**src/rtl/bus_driver_arbiter.sv**
```systemverilog
// Round-robin owner selection for the shared W-bus, with break-before-make dead time.
// Ports:
//   CLK    - system clock, rising edge
//   CLR_N  - asynchronous active-low reset
//   REQ    - level requests, one bit per source
//   GNT    - one-hot grant to the current owner (zero when no owner)
//   OE     - tri-state enables, identical to GNT, high only while driving
//   OWNER  - index of the current or most recent owner
//   BUSY   - high while driving or in the dead-time window
module bus_driver_arbiter #(
  parameter int unsigned N           = 4,
  parameter int unsigned TURN_CYCLES = 1,
  parameter int unsigned MAX_HOLD    = 8,
  localparam int unsigned OW = (N > 1) ? $clog2(N) : 1
) (
  input  logic          CLK,
  input  logic          CLR_N,
  input  logic [N-1:0]  REQ,
  output logic [N-1:0]  GNT,
  output logic [N-1:0]  OE,
  output logic [OW-1:0] OWNER,
  output logic          BUSY
);

  localparam int unsigned HW = (MAX_HOLD > 0) ? $clog2(MAX_HOLD + 1) : 1;
  localparam int unsigned TW = $clog2(TURN_CYCLES + 1);

  typedef enum logic [1:0] {
    S_IDLE  = 2'd0,
    S_DRIVE = 2'd1,
    S_TURN  = 2'd2
  } state_e;

  state_e        state_q, state_d;
  logic [N-1:0]  gnt_q, gnt_d;
  logic [OW-1:0] owner_q, owner_d;
  logic [OW-1:0] ptr_q, ptr_d;
  logic [HW-1:0] hold_q, hold_d;
  logic [TW-1:0] turn_q, turn_d;
  logic          busy_q, busy_d;

  logic          win_found;
  logic [OW-1:0] win_idx;
  logic [OW-1:0] cand;
  logic          release_c;

  // First requester at or after the priority pointer, wrapping modulo N.
  always_comb begin
    win_found = 1'b0;
    win_idx   = '0;
    cand      = '0;
    for (int k = 0; k < int'(N); k++) begin
      cand = OW'((32'(ptr_q) + 32'(k)) % N);
      if (!win_found && REQ[cand]) begin
        win_found = 1'b1;
        win_idx   = cand;
      end
    end
  end

  // Owner dropping its request and hitting the hold limit collapse into one release.
  assign release_c = !REQ[owner_q] ||
                     ((MAX_HOLD != 0) && (hold_q == HW'(MAX_HOLD)));

  // Next-state and registered-output logic.
  always_comb begin
    state_d = state_q;
    gnt_d   = gnt_q;
    owner_d = owner_q;
    ptr_d   = ptr_q;
    hold_d  = hold_q;
    turn_d  = turn_q;
    busy_d  = busy_q;
    case (state_q)
      S_IDLE: begin
        gnt_d  = '0;
        busy_d = 1'b0;
        if (win_found) begin
          state_d = S_DRIVE;
          gnt_d   = {{(N-1){1'b0}}, 1'b1} << win_idx;
          owner_d = win_idx;
          hold_d  = HW'(1);
          busy_d  = 1'b1;
        end
      end
      S_DRIVE: begin
        if (release_c) begin
          state_d = S_TURN;
          gnt_d   = '0;
          ptr_d   = (owner_q == OW'(N - 1)) ? '0 : owner_q + OW'(1);
          turn_d  = TW'(1);
        end else if (hold_q != '1) begin
          hold_d = hold_q + HW'(1);
        end
      end
      S_TURN: begin
        gnt_d = '0;
        if (turn_q == TW'(TURN_CYCLES)) begin
          state_d = S_IDLE;
          turn_d  = '0;
          busy_d  = 1'b0;
        end else begin
          turn_d = turn_q + TW'(1);
        end
      end
      default: begin
        state_d = S_IDLE;
        gnt_d   = '0;
        busy_d  = 1'b0;
      end
    endcase
  end

  // State and output registers; reset clears the bus immediately.
  always_ff @(posedge CLK or negedge CLR_N) begin
    if (!CLR_N) begin
      state_q <= S_IDLE;
      gnt_q   <= '0;
      owner_q <= '0;
      ptr_q   <= '0;
      hold_q  <= '0;
      turn_q  <= '0;
      busy_q  <= 1'b0;
    end else begin
      state_q <= state_d;
      gnt_q   <= gnt_d;
      owner_q <= owner_d;
      ptr_q   <= ptr_d;
      hold_q  <= hold_d;
      turn_q  <= turn_d;
      busy_q  <= busy_d;
    end
  end

  assign GNT   = gnt_q;
  assign OE    = gnt_q;
  assign OWNER = owner_q;
  assign BUSY  = busy_q;

endmodule

```
**config.mk**
```make
export PLATFORM = asap7
export DESIGN_NAME = bus_driver_arbiter
export DESIGN_NICKNAME = d
export VERILOG_FILES = /design/src/rtl/bus_driver_arbiter.sv
export SDC_FILE = /design/constraint.sdc
export NUM_CORES = 1
export LEC_CHECK = 0
export ABC_AREA = 1
export BUFFER_PORTS_ARGS = -buffer_cell BUFx4_ASAP7_75t_R
export CAP_MARGIN = 10
export CORE_AREA = 1 1 7.7 7.9
export CORNER = TC
export CTS_CLUSTER_SIZE = 40
export DETAILED_ROUTE_END_ITERATION = 6
export DIE_AREA = 0 0 8.7 8.9
export PLACE_DENSITY = 0.67
export SYNTH_ARGS = -nofsm -noshare
export SYNTH_HDL_FRONTEND = slang
export SYNTH_SLANG_ARGS = --single-unit
```
**constraint.sdc**
```tcl
# times in ps, capacitances in fF
create_clock -name CLK -period 319 [get_ports CLK]
set_clock_uncertainty 20 [all_clocks]
set_input_delay 31.9 -clock CLK [delete_from_list [all_inputs] [get_ports CLK]]
set_output_delay 31.9 -clock CLK [all_outputs]
set_load 3 [all_outputs]
```
==> flow_metrics.tcl, run 1 <==
set metrics [dict create \
    grt_pass1_vias 1339 \
    root_buffer "BUFx2" \
    ir_drop_uv 3628 \
    cts_buffers 3 \
    cp.required_ps 324 \
    ioPinCount 17 \
    start_kind "register" \
    reg2regPathDepth 10 \
    via_per_inst 5.407 \
    arrival_ps 311 \
    worstSetupEndpointType "register" \
    fillers 244 \
    htree_levels 1 \
    num_antenna_cells 0 \
    synth_top_area_cell "DFFASRHQNx1" \
    die_w_um 8.700 \
    ys.flop_type "DFFASRHQNx1" \
    timing.critical_path.from "ptr_q[0]" \
    outcome "completed" \
    drt_iter0_markers 10 \
    setup_viol 0 \
    power_density_nw_per_um2 22220 \
    drive_gt1_share_pct 34.20 \
    worstSkewPairLatency_ps 43 \
    cap_violations 0 \
    drtPass1Iterations 2 \
    avgSynthCellArea_um2 0.1257 \
    rsz0062_at_grt "no" \
    die_area_um2 77.43 \
    path_class "reg2reg" \
    layout_min_cycle_time_ps 306.1 \
    dieHeight_um 8.900 \
    yosysWarningCount 1 \
    cts_tree "built" \
    grt_start_max_net_pins 17 \
    ys_ff_latch 16 \
    grtUsageTotal_pct 5.575 \
    cts.clk_slew.worst_paths_ps 28 \
    cp_max_fo 11 \
    yosysMostFrequentCell "NAND2x1" \
    cts_buffer_depth 2 \
    num_vias 1314 \
    syn_area_um2 19.48 \
    p_leak_nw 16.74 \
    instances_no_fill 243 \
    r2r-end "GNT[3]" \
    rrSetupSlack_ps 13 \
    fin_setup_tns_ps 0 \
    finalCritPeriodShare_pct 95.96 \
    ys_types 26 \
    std_cell_rows 25 \
    routedWlPerCell_um 1.333 \
    yosys-top-cells-area "DFFASRHQNx1, NAND2x1, NAND2x2" \
    r2r-start "ptr_q[0]" \
    syn2layout_area_growth_pct 21.63 \
    synth.cells.most_frequent "NAND2x1, INVx1, DFFASRHQNx1" \
    grt_pass1_wl_um 565 \
    clkSinkCount 16 \
    worst_pin_slew_ps 75.97 \
    slew_headroom_pct 76.26 \
    core_um2 44.83 \
    drc 0 \
    gr-total-overflow 0 \
    hpwl_um 267.5 \
    dp_cells 234 \
    finalHoldViolations 0 \
    maxSlewViolCount 0 \
    routed_wl_um 324 \
    ant_nets 0 \
    hold-worst-slack_ps 7.800 \
    fmaxAchievable_mhz 3267 \
    netlist_instances 155 \
    port-buffer-count 16 \
    synthArstFlopShare_pct 100.0 \
    hold_class "in2async" \
    start_util_pct 43.45 \
    nNetsFinal 201 \
    synth_top_area_share_pct 31.14 \
    gp_congestion 0.5416 \
    yosysSeqAreaShare_pct 31.14 \
]
[worst max-delay path, stage by stage (launching register included)]
cell and delay (ps):
DFFASRHQNx1 64, BUFx6f 29, XOR2x2 44, INVx2 17, NAND2x2 17, NAND2x2 17
NOR2x2 15, NAND2x1 11, OAI21x1 17, INVx2 17, OAI21x1 16
[report_power, final]
part           switching (mW)  internal, mW  leakage (nW)
combinational           0.236         0.157          13.9
sequential             0.0205        0.0857          2.63
clock                  0.0180       0.00981         0.205
[timing repair]
| item | CTS | global route |
|---|---|---|
| gates resized for setup | 0 | 1 |
| setup endpoints to repair | 0 | 4 |
| hold buffers | 2 | 0 |
| hold endpoints to repair | 16 | 0 |
| setup buffers | 0 | 4 |
[kinds of logic (layout without fill, tap and decap cells)]
group / Yosys count / in the layout / share of synthesized area [%]
AO/OA/AOI/OAI: 36 / 36 / 20.43
flip-flops: 16 / 16 / 31.14
other: 1 / 16 / 0.2246
AND/OR/NAND/NOR: 68 / 68 / 36.00
buffers and inverters: 32 / 55 / 10.55
XOR/XNOR: 2 / 2 / 1.647
[placed cells by master, fill, tap and decap left out, drive strengths merged]
master and instances:
DFFASRHQN 16, OR2 1, XOR2 2, AND2 6, OA211 1, AOI21 9
AND3 4, TIEHI 16, OAI21 15, NOR3 1, NAND2 38, AO21 7
INV 25, BUF 30, OA21 3, OR3 1, NOR2 17, OAI22 1
[cell type report]
cell class,instances,area [um^2],share of cell area [%]
Sequential cell,16,6.065,25.60
Inverter,25,1.254,5.292
Tie cell,16,0.6998,2.954
Multi-Input combinational cell,106,11.31,47.75
Tap cell,50,1.458,6.154
Timing Repair Buffer,27,2.683,11.32
Clock buffer,3,0.2187,0.9231
[sequential cells by signal, summed over array words and instances, names as in the netlist]
| register | cells |
|---|---|
| turn_q | 1 |
| state_q | 2 |
| OWNER | 2 |
| ptr_q | 2 |
| hold_q | 4 |
| GNT | 4 |
| BUSY | 1 |
[through the flow]
stage          total power, mW  utilization, %  setup slack, ps  cell area, um^2
2_1_floorplan           0.4428               -            11.04            20.14
3_3_place_gp            0.4843           51.09            11.14            22.91
3_5_place_dp            0.4875           51.09            5.841            22.91
4_1_cts                 0.5161           51.90            6.872            23.27
5_1_grt                 0.5503           52.85            2.009            23.69
6_report                0.5265           52.85            12.89            23.69
[routing by layer]
layer  routed length [um]  share of wire, %  track usage (%)  up-vias
M7                      0                 0                0        -
M6                      0                 0                0        0
M5                     19               5.9            2.664        0
M4                     11               3.4            1.004       20
M3                    176                54            12.46       36
M2                    117                36            10.74      722
M1                      -                 -                -      536
[how the worst max path moves through the flow]
stage / slack, ps / end
final: 13 / GNT[3]
after global routing: 2 / hold_q[3]
after CTS: 7 / GNT[3]
after detailed placement: 6 / GNT[3]
after global placement: 11 / GNT[3]
after floorplan: 11 / hold_q[2]
(Power assumes the default switching activity.)
==> run 2, diff against run 1 <==
Settings changed: CTS_BUF_LIST from default to BUFx4_ASAP7_75t_R, PLACE_DENSITY 0.67 to default, PLACE_DENSITY_LB_ADDON from default to 0.08, SLEW_MARGIN from default to 10.
==> run 2 against run 1 <==
  * Die area did not move
  * First-iteration DRC count rose to 3.7 times the previous value
  * Largest power group unchanged
  * Cell count fell by 0.82%
  * Worst hold slack got worse by 7.0 ps
  * Critical path type unchanged
  * Total power fell by 0.71%
==> flow_metrics.tcl, run 2 (synthesized netlist as in run 1, its figures left out) <==
set metrics [dict create \
    outcome "completed" \
    fin_setup_tns_ps 0 \
    power_density_nw_per_um2 22240 \
    dieHeight_um 8.900 \
    start_kind "register" \
    gp_congestion 0.5264 \
    arrival_ps 324 \
    maxSlewViolCount 0 \
    finalCritPeriodShare_pct 97.00 \
    r2r-end "hold_q[3]" \
    fmaxAchievable_mhz 3232 \
    r2r-start "ptr_q[0]" \
    post_cts_resized 0 \
    switching_share_pct 51.72 \
    worst_pin_slew_ps 71.51 \
    rsz0062_at_grt "no" \
    grtUsageTotal_pct 5.285 \
    cap_violations 0 \
    wl_m3_um 147 \
    cts_buffers 3 \
    top_usage_layer "M2" \
    start_util_pct 43.45 \
    drtPass1Iterations 3 \
    routed_wl_um 301 \
    die_area_um2 77.43 \
    ant_nets 0 \
    cp_max_fo 14 \
    worstSkewPairLatency_ps 51 \
    routedWlPerCell_um 1.249 \
    final_cell_mix "NAND2x1, INVx1, BUFx4" \
    share_comb_of_total_power_pct 72.4 \
    m2_usage_pct 12.04 \
    ir_drop_uv 3790 \
    slew_headroom_pct 77.65 \
    final_common_cell "NAND2x1" \
    cts_tree "built" \
    drive_gt1_share_pct 33.51 \
    via_per_inst 5.166 \
    grt_pass1_vias 1230 \
    p_sw_uw 270.3 \
    drt_iter0_markers 37 \
    gr-total-overflow 0 \
    num_antenna_cells 0 \
    ioPinCount 17 \
    dr_wl_m4_um 16 \
    hpwl_um 262.4 \
    root_buffer "BUFx4" \
    drc 0 \
    cts.clk_slew.worst_paths_ps 20 \
    clkSinkCount 16 \
    hold_class "in2async" \
    layout_min_cycle_time_ps 309.4 \
    worstSetupEndpointType "register" \
    syn2layout_area_growth_pct 20.66 \
    reg2regPathDepth 11 \
    path_class "reg2reg" \
    nNetsFinal 198 \
    finalHoldViolations 0 \
    wl_m2_um 124 \
    rrSetupSlack_ps 10 \
    port-buffer-count 16 \
    p_total_uw 522.7 \
    grt_pass1_wl_um 528 \
    die_w_um 8.700 \
    grt_use_m4_pct 1.533 \
    p_leak_nw 16.50 \
    num_vias 1245 \
    p_seq_share_pct 20.4 \
    std_cell_rows 25 \
    p_int_uw 252.4 \
    setup_viol 0 \
    htree_levels 1 \
    use_m3_pct 10.13 \
    grt_start_max_net_pins 17 \
    core_um2 44.83 \
    clkPwrFrac_pct 7.2 \
    cts_buffer_depth 2 \
    cp.required_ps 333 \
]
[run 2: layout make-up]
class | instances | area (um^2)
Timing Repair Buffer | 24 | 2.362
Fill cell | 244 | 21.33
Inverter | 25 | 1.239
Multi-Input combinational cell | 106 | 11.31
Sequential cell | 16 | 6.065
Clock inverter | 1 | 0.05832
Clock buffer | 3 | 0.3062
Tap cell | 50 | 1.458
Tie cell | 16 | 0.6998
[run 2: worst max-delay path by stage]
stage / startpoint / endpoint / slack, ps
6_report: ptr_q[0] / hold_q[3] / 10
5_1_grt: ptr_q[0] / hold_q[3] / 0.3
4_1_cts: ptr_q[0] / hold_q[3] / 7
3_5_place_dp: ptr_q[0] / hold_q[3] / 8
3_3_place_gp: ptr_q[0] / GNT[3] / 11
2_1_floorplan: ptr_q[0] / hold_q[2] / 11
[run 2: per-stage QoR]
| step | setup WS, ps | utilization, % | instances | instance area, um^2 | hold slack (ps) |
|---|---|---|---|---|---|
| 2_1_floorplan | 11.04 | - | 170 | 20.14 | -9.263 |
| 3_3_place_gp | 11.36 | 51.09 | 234 | 22.91 | 20.13 |
| 3_5_place_dp | 8.023 | 51.09 | 234 | 22.91 | 20.33 |
| 4_1_cts | 7.431 | 52.23 | 240 | 23.42 | 2.506 |
| 5_1_grt | 0.3459 | 52.42 | 241 | 23.50 | 3.665 |
| 6_report | 9.561 | 52.42 | 241 | 23.50 | 0.8157 |
[run 2: power groups by stage]
stage	Sequential, mW	Clock (mW)	Combinational [mW]
global placement	0.108	0	0.378
floorplan	0.109	0	0.334
global route	0.108	0.0400	0.398
CTS	0.107	0.0387	0.380
finish	0.106	0.0376	0.379
detailed placement	0.108	0	0.378
[run 2: worst max-delay path: stages, from the launching register on]
cell         delay (ps)
DFFASRHQNx1          63
BUFx6f               33
INVx3                22
NAND2x2              16
NAND2x2              16
INVx1                12
NAND2x1              12
OA21x2               36
INVx4                11
OAI21x1              14
NAND2x1              19
NAND2x2              15
[run 2: routing by layer]
layer / up-vias / part of all wire [%]
M1: 531 / -
M2: 663 / 41
M3: 37 / 49
M4: 14 / 5.3
M5: 0 / 4.0
M6: 0 / 0
M7: - / 0
[run 2: what timing repair did]
action                                 CTS  global route
endpoints found under the hold margin   16             0
setup endpoints to repair                0             1
hold buffers                             2             0
setup buffers                            0             1
==> run 3, diff against run 2 <==
Settings changed: CTS_BUF_LIST BUFx4_ASAP7_75t_R to default.
==> run 3 against run 2 <==
  * Via count grew 1.1%
  * Total power up 2.3%
  * Critical path type unchanged
  * Fmax grew 1.4%
  * Wire length rose by 0.66%
  * Worst hold slack better by 4.0 ps
  * Sequential power about the same
  * Highest routed layer unchanged
  * Clock power increased by 5%
==> flow_metrics.tcl, run 3 (synthesized netlist as in run 1, its figures left out) <==
set metrics [dict create \
    post_cts_resized 0 \
    drc 0 \
    die_w_um 8.700 \
    hold_class "in2async" \
    clkPwrFrac_pct 7.4 \
    arrival_ps 314 \
    num_antenna_cells 0 \
    worst_pin_slew_ps 71.30 \
    routed_wl_um 303 \
    outcome "completed" \
    dieHeight_um 8.900 \
    rsz0062_at_grt "no" \
    worstSkewPairLatency_ps 44 \
    grtUsageTotal_pct 5.313 \
    cts_buffer_depth 2 \
    routedWlPerCell_um 1.242 \
    gp_congestion 0.5264 \
    fin_setup_tns_ps 0 \
    cts.clk_slew.worst_paths_ps 30 \
    p_total_uw 534.8 \
    finalCritPeriodShare_pct 95.71 \
    final_cell_mix "NAND2x1, INVx1, DFFASRHQNx1, TIEHIx1, BUFx4" \
    port-buffer-count 16 \
    finalHoldViolations 0 \
    std_cell_rows 25 \
    syn2layout_area_growth_pct 22.45 \
    num_vias 1259 \
    share_comb_of_total_power_pct 72.8 \
    setup_viol 0 \
    ir_drop_uv 3811 \
    via_per_inst 5.160 \
    dpl_worst_slack_ps 8.023 \
    fin_util_pct 53.20 \
    setup_slack_ps 13.68 \
    start_util_pct 43.45 \
    ioPinCount 17 \
    die_area_um2 77.43 \
    cp.required_ps 327 \
    hpwl_um 262.4 \
    grt_pass1_vias 1230 \
    cts_tree "built" \
    fmaxAchievable_mhz 3275 \
    ant_nets 0 \
    nNetsFinal 201 \
    p_sw_uw 271.9 \
    drt_iter0_markers 36 \
    worstSetupEndpointType "register" \
    htree_levels 1 \
    switching_share_pct 50.83 \
    grt_pass1_wl_um 529 \
    drtPass1Iterations 3 \
    slew_headroom_pct 77.72 \
    clkSinkCount 16 \
    final_common_cell "NAND2x1" \
    cts_buffers 3 \
    grt_start_max_net_pins 17 \
    p_leak_nw 16.96 \
    layout_min_cycle_time_ps 305.3 \
    root_buffer "BUFx2" \
    core_um2 44.83 \
    start_kind "register" \
    drive_gt1_share_pct 34.54 \
    power_density_nw_per_um2 22420 \
    path_class "reg2reg" \
    cp_max_fo 11 \
    maxSlewViolCount 0 \
    p_seq_share_pct 19.8 \
    gr-total-overflow 0 \
    cap_violations 0 \
    p_int_uw 263.0 \
]
run 3: path summary, 6_finish.rpt:
| kind | start | end | slack [ps] | cells past startpoint |
|---|---|---|---|---|
| max in group asynchronous | CLR_N | OWNER[1] | 252 | 3 |
| worst min register to register | hold_q[1] | hold_q[1] | 39 | 1 |
| min in group CLK | REQ[2] | state_q[1] | 31 | 5 |
| worst min-delay path | CLR_N | hold_q[2] | 5 | 3 |
| worst max register to register | ptr_q[0] | hold_q[3] | 14 | 11 |
| worst max-delay path | ptr_q[0] | hold_q[3] | 14 | 11 |
run 3: cell type report:
| cell class | instances | area [um^2] |
|---|---|---|
| fillers | 243 | 20.98 |
| multi-input cells | 106 | 11.31 |
| flip-flops and latches | 16 | 6.065 |
| repair buffers | 27 | 2.683 |
| well taps | 50 | 1.458 |
| inverters | 25 | 1.239 |
| tie cells | 16 | 0.6998 |
| clock buffers | 4 | 0.3937 |
run 3: power by group through the flow:
stage	Sequential (mW)	Clock [mW]	Combinational [mW]
6_report	0.106	0.0393	0.389
5_1_grt	0.108	0.0419	0.409
4_1_cts	0.106	0.0406	0.380
3_5_place_dp	0.108	0	0.378
3_3_place_gp	0.108	0	0.378
2_1_floorplan	0.109	0	0.334
run 3: critical path, cell delays in order (launching register included):
cell,delay (ps)
DFFASRHQNx1,65
BUFx6f,30
INVx3,20
NAND2x2,15
NAND2x2,16
INVx1,12
NAND2x1,12
OA21x2,36
INVx4,11
OAI21x1,14
NAND2x1,19
NAND2x2,15
run 3: what timing repair did:
item                       CTS  global route
hold buffers                 2             0
setup endpoints to repair    0             2
setup buffers                0             4
hold endpoints to repair    16             0
run 3: routing by layer:
metal	vias up	track usage, %	wire, um
M5	0	2.154	12
M4	15	1.533	16
M2	669	12.04	126
M3	38	10.13	148
M7	-	0	0
M1	537	-	-
M6	0	0	0
run 3: metrics by stage:
step | cell area, um^2 | cells | hold WS, ps
floorplan | 20.14 | 170 | -9.263
global placement | 22.91 | 234 | 20.13
detailed placement | 22.91 | 234 | 20.33
CTS | 23.44 | 240 | 5.215
global route | 23.85 | 244 | 5.064
finish | 23.85 | 244 | 4.806
